==> config.mk <==
export PLATFORM = asap7
export DESIGN_NAME = ascon_word_serializer
export DESIGN_NICKNAME = d
export VERILOG_FILES = /design/src/rtl/ascon_word_serializer.sv
export SDC_FILE = /design/constraint.sdc
export NUM_CORES = 1
export LEC_CHECK = 0
export ABC_AREA = 1
export BUFFER_PORTS_ARGS = -buffer_cell BUFx2_ASAP7_75t_R
export CORE_UTILIZATION = 40
export CORNER = WC
export DETAILED_ROUTE_END_ITERATION = 16
export HOLD_SLACK_MARGIN = 2.0
export PLACE_DENSITY = 0.59
export RECOVER_POWER = 100
export SETUP_SLACK_MARGIN = 2.0
export SLEW_MARGIN = 20
export SYNTH_ARGS = -nofsm -noshare
export SYNTH_HDL_FRONTEND = slang
export SYNTH_SLANG_ARGS = --single-unit
export TNS_END_PERCENT = 50
==> constraint.sdc <==
# times in ps, capacitances in fF
create_clock -name clk -period 470 [get_ports clk]
set_clock_uncertainty 5 [all_clocks]
set_input_delay 70.5 -clock clk [delete_from_list [all_inputs] [get_ports clk]]
set_output_delay 70.5 -clock clk [all_outputs]
set_load 1 [all_outputs]
==> src/rtl/ascon_word_serializer.sv <==
// Captures a WIDTH-bit word in one cycle and streams it out MS-word first over valid/ready.
// Optional ASCON_SER_ZEROIZE_EN: clears the shift register on completion and masks word_o while idle.
module ascon_word_serializer #(
  parameter int WIDTH  = 128,
  parameter int WORD_W = 32
) (
  input  logic              clk,
  input  logic              rst_n,
  input  logic              load_i,
  input  logic [WIDTH-1:0]  data_i,
  output logic [WORD_W-1:0] word_o,
  output logic              valid_o,
  input  logic              ready_i,
  output logic              last_o,
  output logic              busy_o,
  output logic              done_o
);

  localparam int NWORDS = WIDTH / WORD_W;
  localparam int CNT_W  = (NWORDS > 1) ? $clog2(NWORDS) : 1;
  localparam logic [CNT_W-1:0] LAST_IDX = CNT_W'(NWORDS - 1);

  typedef enum logic {
    IDLE,
    SEND
  } state_e;

  state_e             state_q, state_d;
  logic [WIDTH-1:0]   shift_q, shift_d;
  logic [CNT_W-1:0]   cnt_q, cnt_d;
  logic               done_q, done_d;

  always_ff @(posedge clk or negedge rst_n) begin
    if (!rst_n) begin
      state_q <= IDLE;
      shift_q <= '0;
      cnt_q   <= '0;
      done_q  <= 1'b0;
    end else begin
      state_q <= state_d;
      shift_q <= shift_d;
      cnt_q   <= cnt_d;
      done_q  <= done_d;
    end
  end

  // Every transfer shifts, so after a full block the register is empty in either build.
  always_comb begin
    state_d = state_q;
    shift_d = shift_q;
    cnt_d   = cnt_q;
    done_d  = 1'b0;
    case (state_q)
      IDLE: begin
        if (load_i) begin
          shift_d = data_i;
          cnt_d   = '0;
          state_d = SEND;
        end
      end
      SEND: begin
        if (ready_i) begin
          shift_d = shift_q << WORD_W;
          if (cnt_q == LAST_IDX) begin
            state_d = IDLE;
            done_d  = 1'b1;
            cnt_d   = '0;
`ifdef ASCON_SER_ZEROIZE_EN
            shift_d = '0;
`endif
          end else begin
            cnt_d = cnt_q + CNT_W'(1);
          end
        end
      end
      default: state_d = IDLE;
    endcase
  end

  assign valid_o = (state_q == SEND);
  assign busy_o  = (state_q == SEND);
  assign last_o  = (state_q == SEND) && (cnt_q == LAST_IDX);
  assign done_o  = done_q;

`ifdef ASCON_SER_ZEROIZE_EN
  assign word_o = valid_o ? shift_q[WIDTH-1 -: WORD_W] : '0;
`else
  assign word_o = shift_q[WIDTH-1 -: WORD_W];
`endif

endmodule

Word-level counts from Yosys, hierarchy flattened --
Index checks and enable logic that the tools add are counted. W data, S select, Z words.
Storage, ports and cells: register bits 132
Operators by class: eq/ne operators 3, multiplexer cells 14, bitwise operators 1, add/sub/neg operators 1, reduce and logical (&&, ||, !) cells 2
Operator list (count):
- $mux W128 | 2
- $pmux W128 S2 | 1
- $mux W1 | 6
- $mux W2 | 3
- $ne A2 B2 Y1 const B | 2
- $pmux W2 S2 | 1
- $add A2 B1 Y2 const B | 1
- $eq A2 B2 Y1 const B | 1
- $pmux W1 S2 | 1
- $reduce_and A2 Y1 | 1
- $logic_and A1 B1 Y1 | 1
- $not A1 Y1 | 1

Logic depth before layout (Yosys ltp) --
Gate-level depths: netlist (run 1).
depth in word-level cells 4, gate-level depth with buffers 9, depth with buffers taken out 5

Worst setup path after synthesis (run 1) --
OpenSTA, ideal clock, no wires.
path kind register to register, start register state_q, in the netlist busy_o, end register shift_q[44], arrival 329.0 ps, stages on the path, launching flop included 10, path slack 99.2 ps, period minus slack after synthesis 370.8 ps, setup time 36.9 ps, cells stage by stage DFFASRHQNx1 -> BUFx6f -> INVx3 -> NAND2x1 -> BUFx6f -> NAND2x2 -> BUFx6f -> BUFx3 -> NAND2x1 -> NAND2x1
On the way: longest elaborated chain between the ends 3, elaborated cells on any way between the ends 5, classes of those cells eq/ne: 2; mux: 1; bitwise: 1; reduce/logical: 1
Ends and longest elaborated chain:
- start: declaration | RTL line 28 | state_e state_q, state_d;
- start signal: assignment | RTL line 40 | state_q <= state_d;
- $not A1 Y1
- $ne A2 B2 Y1 (no source line)
- $reduce_and A2 Y1 (no source line)
- end signal: assignment | RTL line 41 | shift_q <= shift_d;
- end: declaration | RTL line 29 | logic [WIDTH-1:0] shift_q, shift_d;
Parallel ways exist; a longest one is shown, timed or not. A chain may end at the register's enable or synchronous reset.

Worst setup path in the final report (run 1) --
start register state_q, in the netlist busy_o, end register shift_q[116]
The elaborated chain is that of the path after synthesis.

==> results of run 1 <==
[final cells by class]
type	instances	area, um2
Clock buffer	23	4.34
Sequential cell	132	50.0
Inverter	132	5.80
Tie cell	132	5.77
Multi-Input combinational cell	556	59.6
Fill cell	1700	148
Tap cell	128	3.73
Timing Repair Buffer	323	24.2
Clock inverter	9	0.831
[power by group]
part | switching (mW) | total, mW | internal, mW
logic | 0.356 | 0.563 | 0.206
registers | 0.0539 | 0.379 | 0.325
clock network | 0.111 | 0.268 | 0.156
total | 0.522 | 1.21 | 0.687
[flip-flops by register name, summed over array words and instances (netlist names)]
signal / count
busy_o: 1
cnt_q: 2
shift_q: 128
done_o: 1
[cell families (layout without fill, tap and decap cells)]
kind of cell,after synthesis,count (layout),synth area share
and+or+nand+nor,424,424,0.359
buffers and inverters,228,487,0.109
DFF,132,132,0.407
AOI/OAI and AO/OA,131,131,0.124
other,1,132,0.000355
xor gates and xnor gates,1,1,0.00130
[placed cells by master (no fill, tap or decap), drive strengths merged]
master and count:
OR3 32, OR2 1, BUF 346, OAI21 130, DFFASRHQN 132, INV 141
NAND3 96, TIEHI 132, XOR2 1, NAND2 293, NOR2 2, AOI21 1
[critical path, stage by stage (launching register included)]
cell and delay [ps]:
DFFASRHQNx1_ASAP7_75t_R 113, BUFx2_ASAP7_75t_R 52, NAND2x1_ASAP7_75t_R 43, BUFx5_ASAP7_75t_R 105, NAND3x1_ASAP7_75t_R 34, NAND2x1_ASAP7_75t_R 28
[what timing repair did]
item	CTS	global route
hold buffers	130	3
setup buffers	1	0
pin swaps	0	0
gates cloned	0	0
endpoints found under the hold margin	178	7
setup endpoints to repair	3	3
[worst max-delay path by stage]
| stage | slack [ps] | depth (start not counted) | startpoint | end |
|---|---|---|---|---|
| floorplan | 99 | 9 | busy_o$_DFF_PN0_ | shift_q[44]$_DFFE_PN0P_ |
| global placement | 39 | 6 | busy_o$_DFF_PN0_ | busy_o$_DFF_PN0_ |
| detailed placement | 29 | 6 | busy_o$_DFF_PN0_ | busy_o$_DFF_PN0_ |
| CTS | -9 | 3 | busy_o$_DFF_PN0_ | last_o |
| global route | -6 | 3 | busy_o$_DFF_PN0_ | last_o |
| finish | 2 | 5 | busy_o$_DFF_PN0_ | shift_q[116]$_DFFE_PN0P_ |
[per-layer routing]
metal | track usage | vias up | share of wire
M1 | - | 3414 | -
M2 | 0.205 | 4672 | 0.43
M3 | 0.153 | 401 | 0.45
M4 | 0.0208 | 112 | 0.063
M5 | 0.0319 | 0 | 0.051
M6 | 0 | 0 | 0
M7 | 0 | - | 0
[stage by stage]
step / setup TNS (ps) / cell area [um2] / utilization / total power, mW
after floorplan: 0 / 129 / - / 0.871
after global placement: 0 / 140 / 0.462 / 0.935
after detailed placement: 0 / 140 / 0.462 / 0.938
after CTS: -8.69 / 154 / 0.511 / 1.22
after global routing: -36.4 / 154 / 0.511 / 1.27
final: 0 / 154 / 0.511 / 1.21
==> impl_metrics.py, run 1 <==
metrics = {
    "clocking": {
        "clkTransAtPathRegs_ps": 25,
        "cts_tree": "done",
        "cts-buffers-inserted": 17,
        "clkSinkCount": 132,
        "cts-htree-levels": 4,
        "cts-root-to-sink-buffers": 2,
        "clk_latency_ps": 125,
        "clock_tree.root_cell": "BUFx4_ASAP7_75t_R",
    },
    "status": {
        "result_of_the_run": "finished with violations",
        "failed_checks": "slew limit",
    },
    "global_routing": {
        "globalRouteOverflowTotal": 0,
        "grt_pass1_vias": 8255,
        "grt_start_max_net_pins": 69,
        "grt_pass1_wl_mm": 4.10,
        "global_route_usage_sum": 0.0833,
    },
    "synthesis": {
        "post_synth_main_area_contributors": "DFFASRHQNx1_ASAP7_75t_R (41%), NAND2x1_ASAP7_75t_R (21%), NAND3x1_ASAP7_75t_R (13%), OAI21x1_ASAP7_75t_R (12%), BUFx2_ASAP7_75t_R (5.0%)",
        "flops_latches_synth": 132,
        "async_flop_share": 1.00,
        "top_cell_type_s_share_of_synthesized_area": 0.407,
        "post_synth_num_cell_types": 18,
        "synthesis.area_per_instance_um2": 0.134,
        "synth.cell_area_um2": 123,
        "synth_cells": 917,
        "synth_common_cells": "NAND2x1_ASAP7_75t_R (291), DFFASRHQNx1_ASAP7_75t_R (132), INVx1_ASAP7_75t_R (131)",
        "synth.yosys.seq_area_share": 0.407,
        "netlist.top_cell.by_area": "DFFASRHQNx1_ASAP7_75t_R",
        "yosys.cell_count.top_type": "NAND2x1_ASAP7_75t_R",
        "ys.flop_type": "DFFASRHQNx1_ASAP7_75t_R",
        "yosysWarningCount": 1,
    },
    "routing": {
        "total_number_of_vias": 8599,
        "dr.first_iter.drc_count": 130,
        "firstDrtPassIters": 4,
        "avgRoutedWirePerCell_um": 1.76,
        "m3WireLength_mm": 1.14,
        "drt_drc_violations_left": 0,
        "routedLengthm2_mm": 1.10,
        "antenna_violating_nets_post_route": 0,
        "drt_wl_total_mm": 2.53,
        "via_count_normalized_by_instance_count": 5.99,
        "dr_wl_m4_um": 160,
    },
    "timing": {
        "min_period_ps": 468,
        "grt_setup_unrepaired": "true",
        "fmax_mhz": 2140,
        "fin_hold_ws_ps": 8.17,
        "normalized_max_slew_margin": -0.127,
        "worst_slew_pin_slew_ps": 361,
        "final_hold_fails": 0,
        "post_route_worst_setup_slack_ps": 2.09,
        "final_max_slew_viol_count": 51,
        "report.final.setup_viol": 0,
        "final.period_utilization": 0.996,
    },
    "job": {
        "cap_violations": 0,
    },
    "power_and_ir_drop": {
        "total_leakage_power_nw": 1530,
        "irDropWorstVdd_mv": 3.05,
        "cellPowerDensity_nw_per_um2": 7840,
    },
    "worst_setup_path": {
        "timing.critical_path.from_type": "flip-flop",
        "timing.critical_path.arrival_ps": 553,
        "worstPathMaxFanout": 50,
        "cp_data_required_time_ps": 555,
        "worst_r2r_startpoint": "busy_o$_DFF_PN0_",
        "setup.reg_to_reg.worst_slack_ps": 2,
        "worst_reg2reg_path_endpoint": "shift_q[116]$_DFFE_PN0P_",
        "critical_path.endpoint_type": "flip-flop",
        "crit_type": "reg2reg",
        "r2r_cells": 5,
    },
    "final_layout": {
        "layoutNonFillerInstCount": 1435,
        "area.growth.synth_to_final_pct": 25.4,
        "antenna_cells": 0,
        "design.final.nets": 1426,
        "drive_above_1_share": 0.275,
    },
    "die": {
        "fp.dieArea_um2": 382,
        "die-height_um": 19.5,
        "floorplan.rows": 64,
        "design.core.area_um2": 302,
        "io-pin-count": 168,
        "floorplan.initialDensity": 0.407,
        "die_x_um": 19.5,
    },
    "hold_path": {
        "worstHoldEndpoint": "shift_q[8]$_DFFE_PN0P_",
        "min_from": "data_i[8]",
        "whs_path_depth": 5,
        "hold_path.class": "in2reg",
    },
    "place": {
        "numPlacedInstances": 1270,
        "routabilityCongestion": 0.544,
        "hpwlAfterDp_mm": 1.72,
        "placement.setup.worst_slack_ps": 29.0,
        "port-buffer-count": 167,
    },
}
(Power assumes the default switching activity.)
==> run 2, diff against run 1 <==
==> constraint.sdc (replaced) <==
# times in ps, capacitances in fF
create_clock -name clk -period 460 [get_ports clk]
set_clock_uncertainty 5 [all_clocks]
set_input_delay 69 -clock clk [delete_from_list [all_inputs] [get_ports clk]]
set_output_delay 69 -clock clk [all_outputs]
set_load 1 [all_outputs]
==> run 2 against run 1 <==
Compared with the run above: the flow still finishes with violations (slew limit); sequential share of layout area down 0.19 points; sequential power rose by 3%; routed wire length up 0.95%; count of clock-buffer cells in the layout fell by 2; fmax increased by 4.9%; register-to-register slack gained 12 ps; largest cell class unchanged.
==> impl_metrics.py, run 2 (synthesis results as in run 1) <==
metrics = {
    "power_and_ir_drop": {
        "total_leakage_power_nw": 1560,
        "internal_dissipation_mw": 0.695,
        "pwr-share-seq": 0.316,
        "power.share.combinational": 0.475,
        "irDropWorstVdd_mv": 3.10,
        "power_switching_mw": 0.534,
        "power.switching_fraction": 0.434,
        "power_frac_clock": 0.210,
        "p_total_mw": 1.23,
        "cellPowerDensity_nw_per_um2": 7920,
    },
    "clocking": {
        "cts-root-to-sink-buffers": 2,
        "clk_latency_ps": 125,
        "cts_tree": "done",
        "cts-buffers-inserted": 17,
        "clock_tree.root_cell": "BUFx4_ASAP7_75t_R",
        "cts-htree-levels": 4,
        "clkTransAtPathRegs_ps": 24,
        "postCtsSetupBuffers": 0,
        "clkSinkCount": 132,
    },
    "final_layout": {
        "mostFrequentLayoutCells": "BUFx2_ASAP7_75t_R (315), NAND2x1_ASAP7_75t_R (292), DFFASRHQNx1_ASAP7_75t_R (132), TIEHIx1_ASAP7_75t_R (132), INVx1_ASAP7_75t_R (131)",
        "regArea_um2": 50.0,
        "area.growth.synth_to_final_pct": 26.1,
        "final_common_cell": "BUFx2_ASAP7_75t_R",
        "num-fill-cells": 1665,
        "number_of_flip_flops_in_the_largest_register": 128,
        "multi_input_comb_area_um2": 59.6,
        "design.final.nets": 1434,
        "biggestRegsByFlops": "shift_q x128, cnt_q x2",
        "antenna_cells": 0,
        "registers.top_by_ff_count": "shift_q",
        "drive_above_1_share": 0.279,
    },
    "worst_setup_path": {
        "cp_data_required_time_ps": 566,
        "critical_path.startpoint": "busy_o$_DFF_PN0_",
        "worstSetupEndpoint": "shift_q[79]$_DFFE_PN0P_",
        "timing.critical_path.arrival_ps": 553,
        "critical_path.endpoint_type": "flip-flop",
        "timing.critical_path.from_type": "flip-flop",
        "crit_type": "reg2reg",
        "worstPathMaxFanout": 33,
        "r2r_cells": 8,
        "worst_r2r_startpoint": "busy_o$_DFF_PN0_",
        "setup.reg_to_reg.worst_slack_ps": 14,
        "worst_reg2reg_path_endpoint": "shift_q[79]$_DFFE_PN0P_",
    },
    "routing": {
        "total_number_of_vias": 8596,
        "antenna_violating_nets_post_route": 0,
        "avgRoutedWirePerCell_um": 1.77,
        "dr_wl_m4_um": 135,
        "firstDrtPassIters": 3,
        "drt_wl_total_mm": 2.55,
        "dr.first_iter.drc_count": 230,
        "routedLengthm2_mm": 1.11,
        "drt_drc_violations_left": 0,
        "m3WireLength_mm": 1.17,
        "via_count_normalized_by_instance_count": 5.96,
    },
    "hold_path": {
        "hold_path.class": "in2reg",
        "min_from": "data_i[9]",
    },
    "timing": {
        "final_max_slew_viol_count": 57,
        "final_hold_fails": 0,
        "setup_total_negative_slack_ps": 0,
        "fmax_mhz": 2240,
        "worst_slew_pin_slew_ps": 389,
        "report.final.setup_viol": 0,
        "final.period_utilization": 0.970,
        "normalized_max_slew_margin": -0.214,
        "fin_hold_ws_ps": 7.12,
        "grt_setup_unrepaired": "true",
        "min_period_ps": 446,
    },
    "global_routing": {
        "grt_start_max_net_pins": 65,
        "grt_pass1_wl_mm": 4.11,
        "grt_pass1_vias": 8322,
        "globalRouteOverflowTotal": 0,
        "global_route_usage_sum": 0.0840,
    },
    "status": {
        "result_of_the_run": "finished with violations",
        "failed_checks": "slew limit",
    },
    "die": {
        "die-height_um": 19.5,
        "floorplan.rows": 64,
        "fp.dieArea_um2": 382,
        "die_x_um": 19.5,
        "io-pin-count": 168,
        "floorplan.initialDensity": 0.407,
        "design.core.area_um2": 302,
    },
    "place": {
        "hpwlAfterDp_mm": 1.74,
        "routabilityCongestion": 0.540,
        "port-buffer-count": 167,
    },
    "job": {
        "cap_violations": 0,
    },
}
run 2: area by class of cell:
class,instances,area share
Clock buffer,21,0.0251
Clock inverter,11,0.00601
Inverter,132,0.0374
Multi-Input combinational cell,556,0.384
Sequential cell,132,0.322
Tap cell,128,0.0240
Tie cell,132,0.0372
Timing Repair Buffer,331,0.164
run 2: worst max-delay path, stage by stage (launching register included):
cell                     delay [ps]
DFFASRHQNx1_ASAP7_75t_R         111
BUFx6f_ASAP7_75t_R               57
BUFx6f_ASAP7_75t_R               36
BUFx16f_ASAP7_75t_R              35
BUFx16f_ASAP7_75t_R              56
NAND2x1_ASAP7_75t_R              35
OAI21x1_ASAP7_75t_R              23
NAND2x1_ASAP7_75t_R              23
NAND2x1_ASAP7_75t_R              20
run 2: what timing repair did:
action	4_1_cts	5_1_grt
endpoints found under the hold margin	184	10
hold buffers	131	10
setup endpoints to repair	2	16
run 2: metrics by stage:
step                std cells  setup WS, ps  utilization  instance area, um2
floorplan                1048          89.2            -                 129
global placement         1268          31.5        0.462                 140
detailed placement       1268          26.0        0.462                 140
CTS                      1431          7.10        0.510                 154
global route             1443          1.09        0.514                 155
finish                   1443          13.7        0.514                 155
run 2: power groups by stage:
stage / registers (mW) / clock network, mW / logic [mW]
final: 0.389 / 0.258 / 0.584
after global routing: 0.394 / 0.272 / 0.623
after CTS: 0.389 / 0.262 / 0.582
after detailed placement: 0.394 / 0 / 0.564
after global placement: 0.393 / 0 / 0.562
after floorplan: 0.383 / 0 / 0.507
run 2: how the worst min path moves through the flow:
stage	end	slack, ps	cells after the start
after floorplan	busy_o$_DFF_PN0_	36	0
after global placement	shift_q[25]$_DFFE_PN0P_	81	1
after detailed placement	shift_q[27]$_DFFE_PN0P_	81	1
after CTS	shift_q[9]$_DFFE_PN0P_	3	5
after global routing	shift_q[27]$_DFFE_PN0P_	2	5
final	shift_q[9]$_DFFE_PN0P_	7	5
run 2: layer usage:
layer / global-route usage / up-vias / part of all wire
M1: - / 3430 / -
M2: 0.206 / 4701 / 0.43
M3: 0.153 / 342 / 0.46
M4: 0.0198 / 123 / 0.053
M5: 0.0363 / 0 / 0.055
M6: 0 / 0 / 0
M7: 0 / - / 0
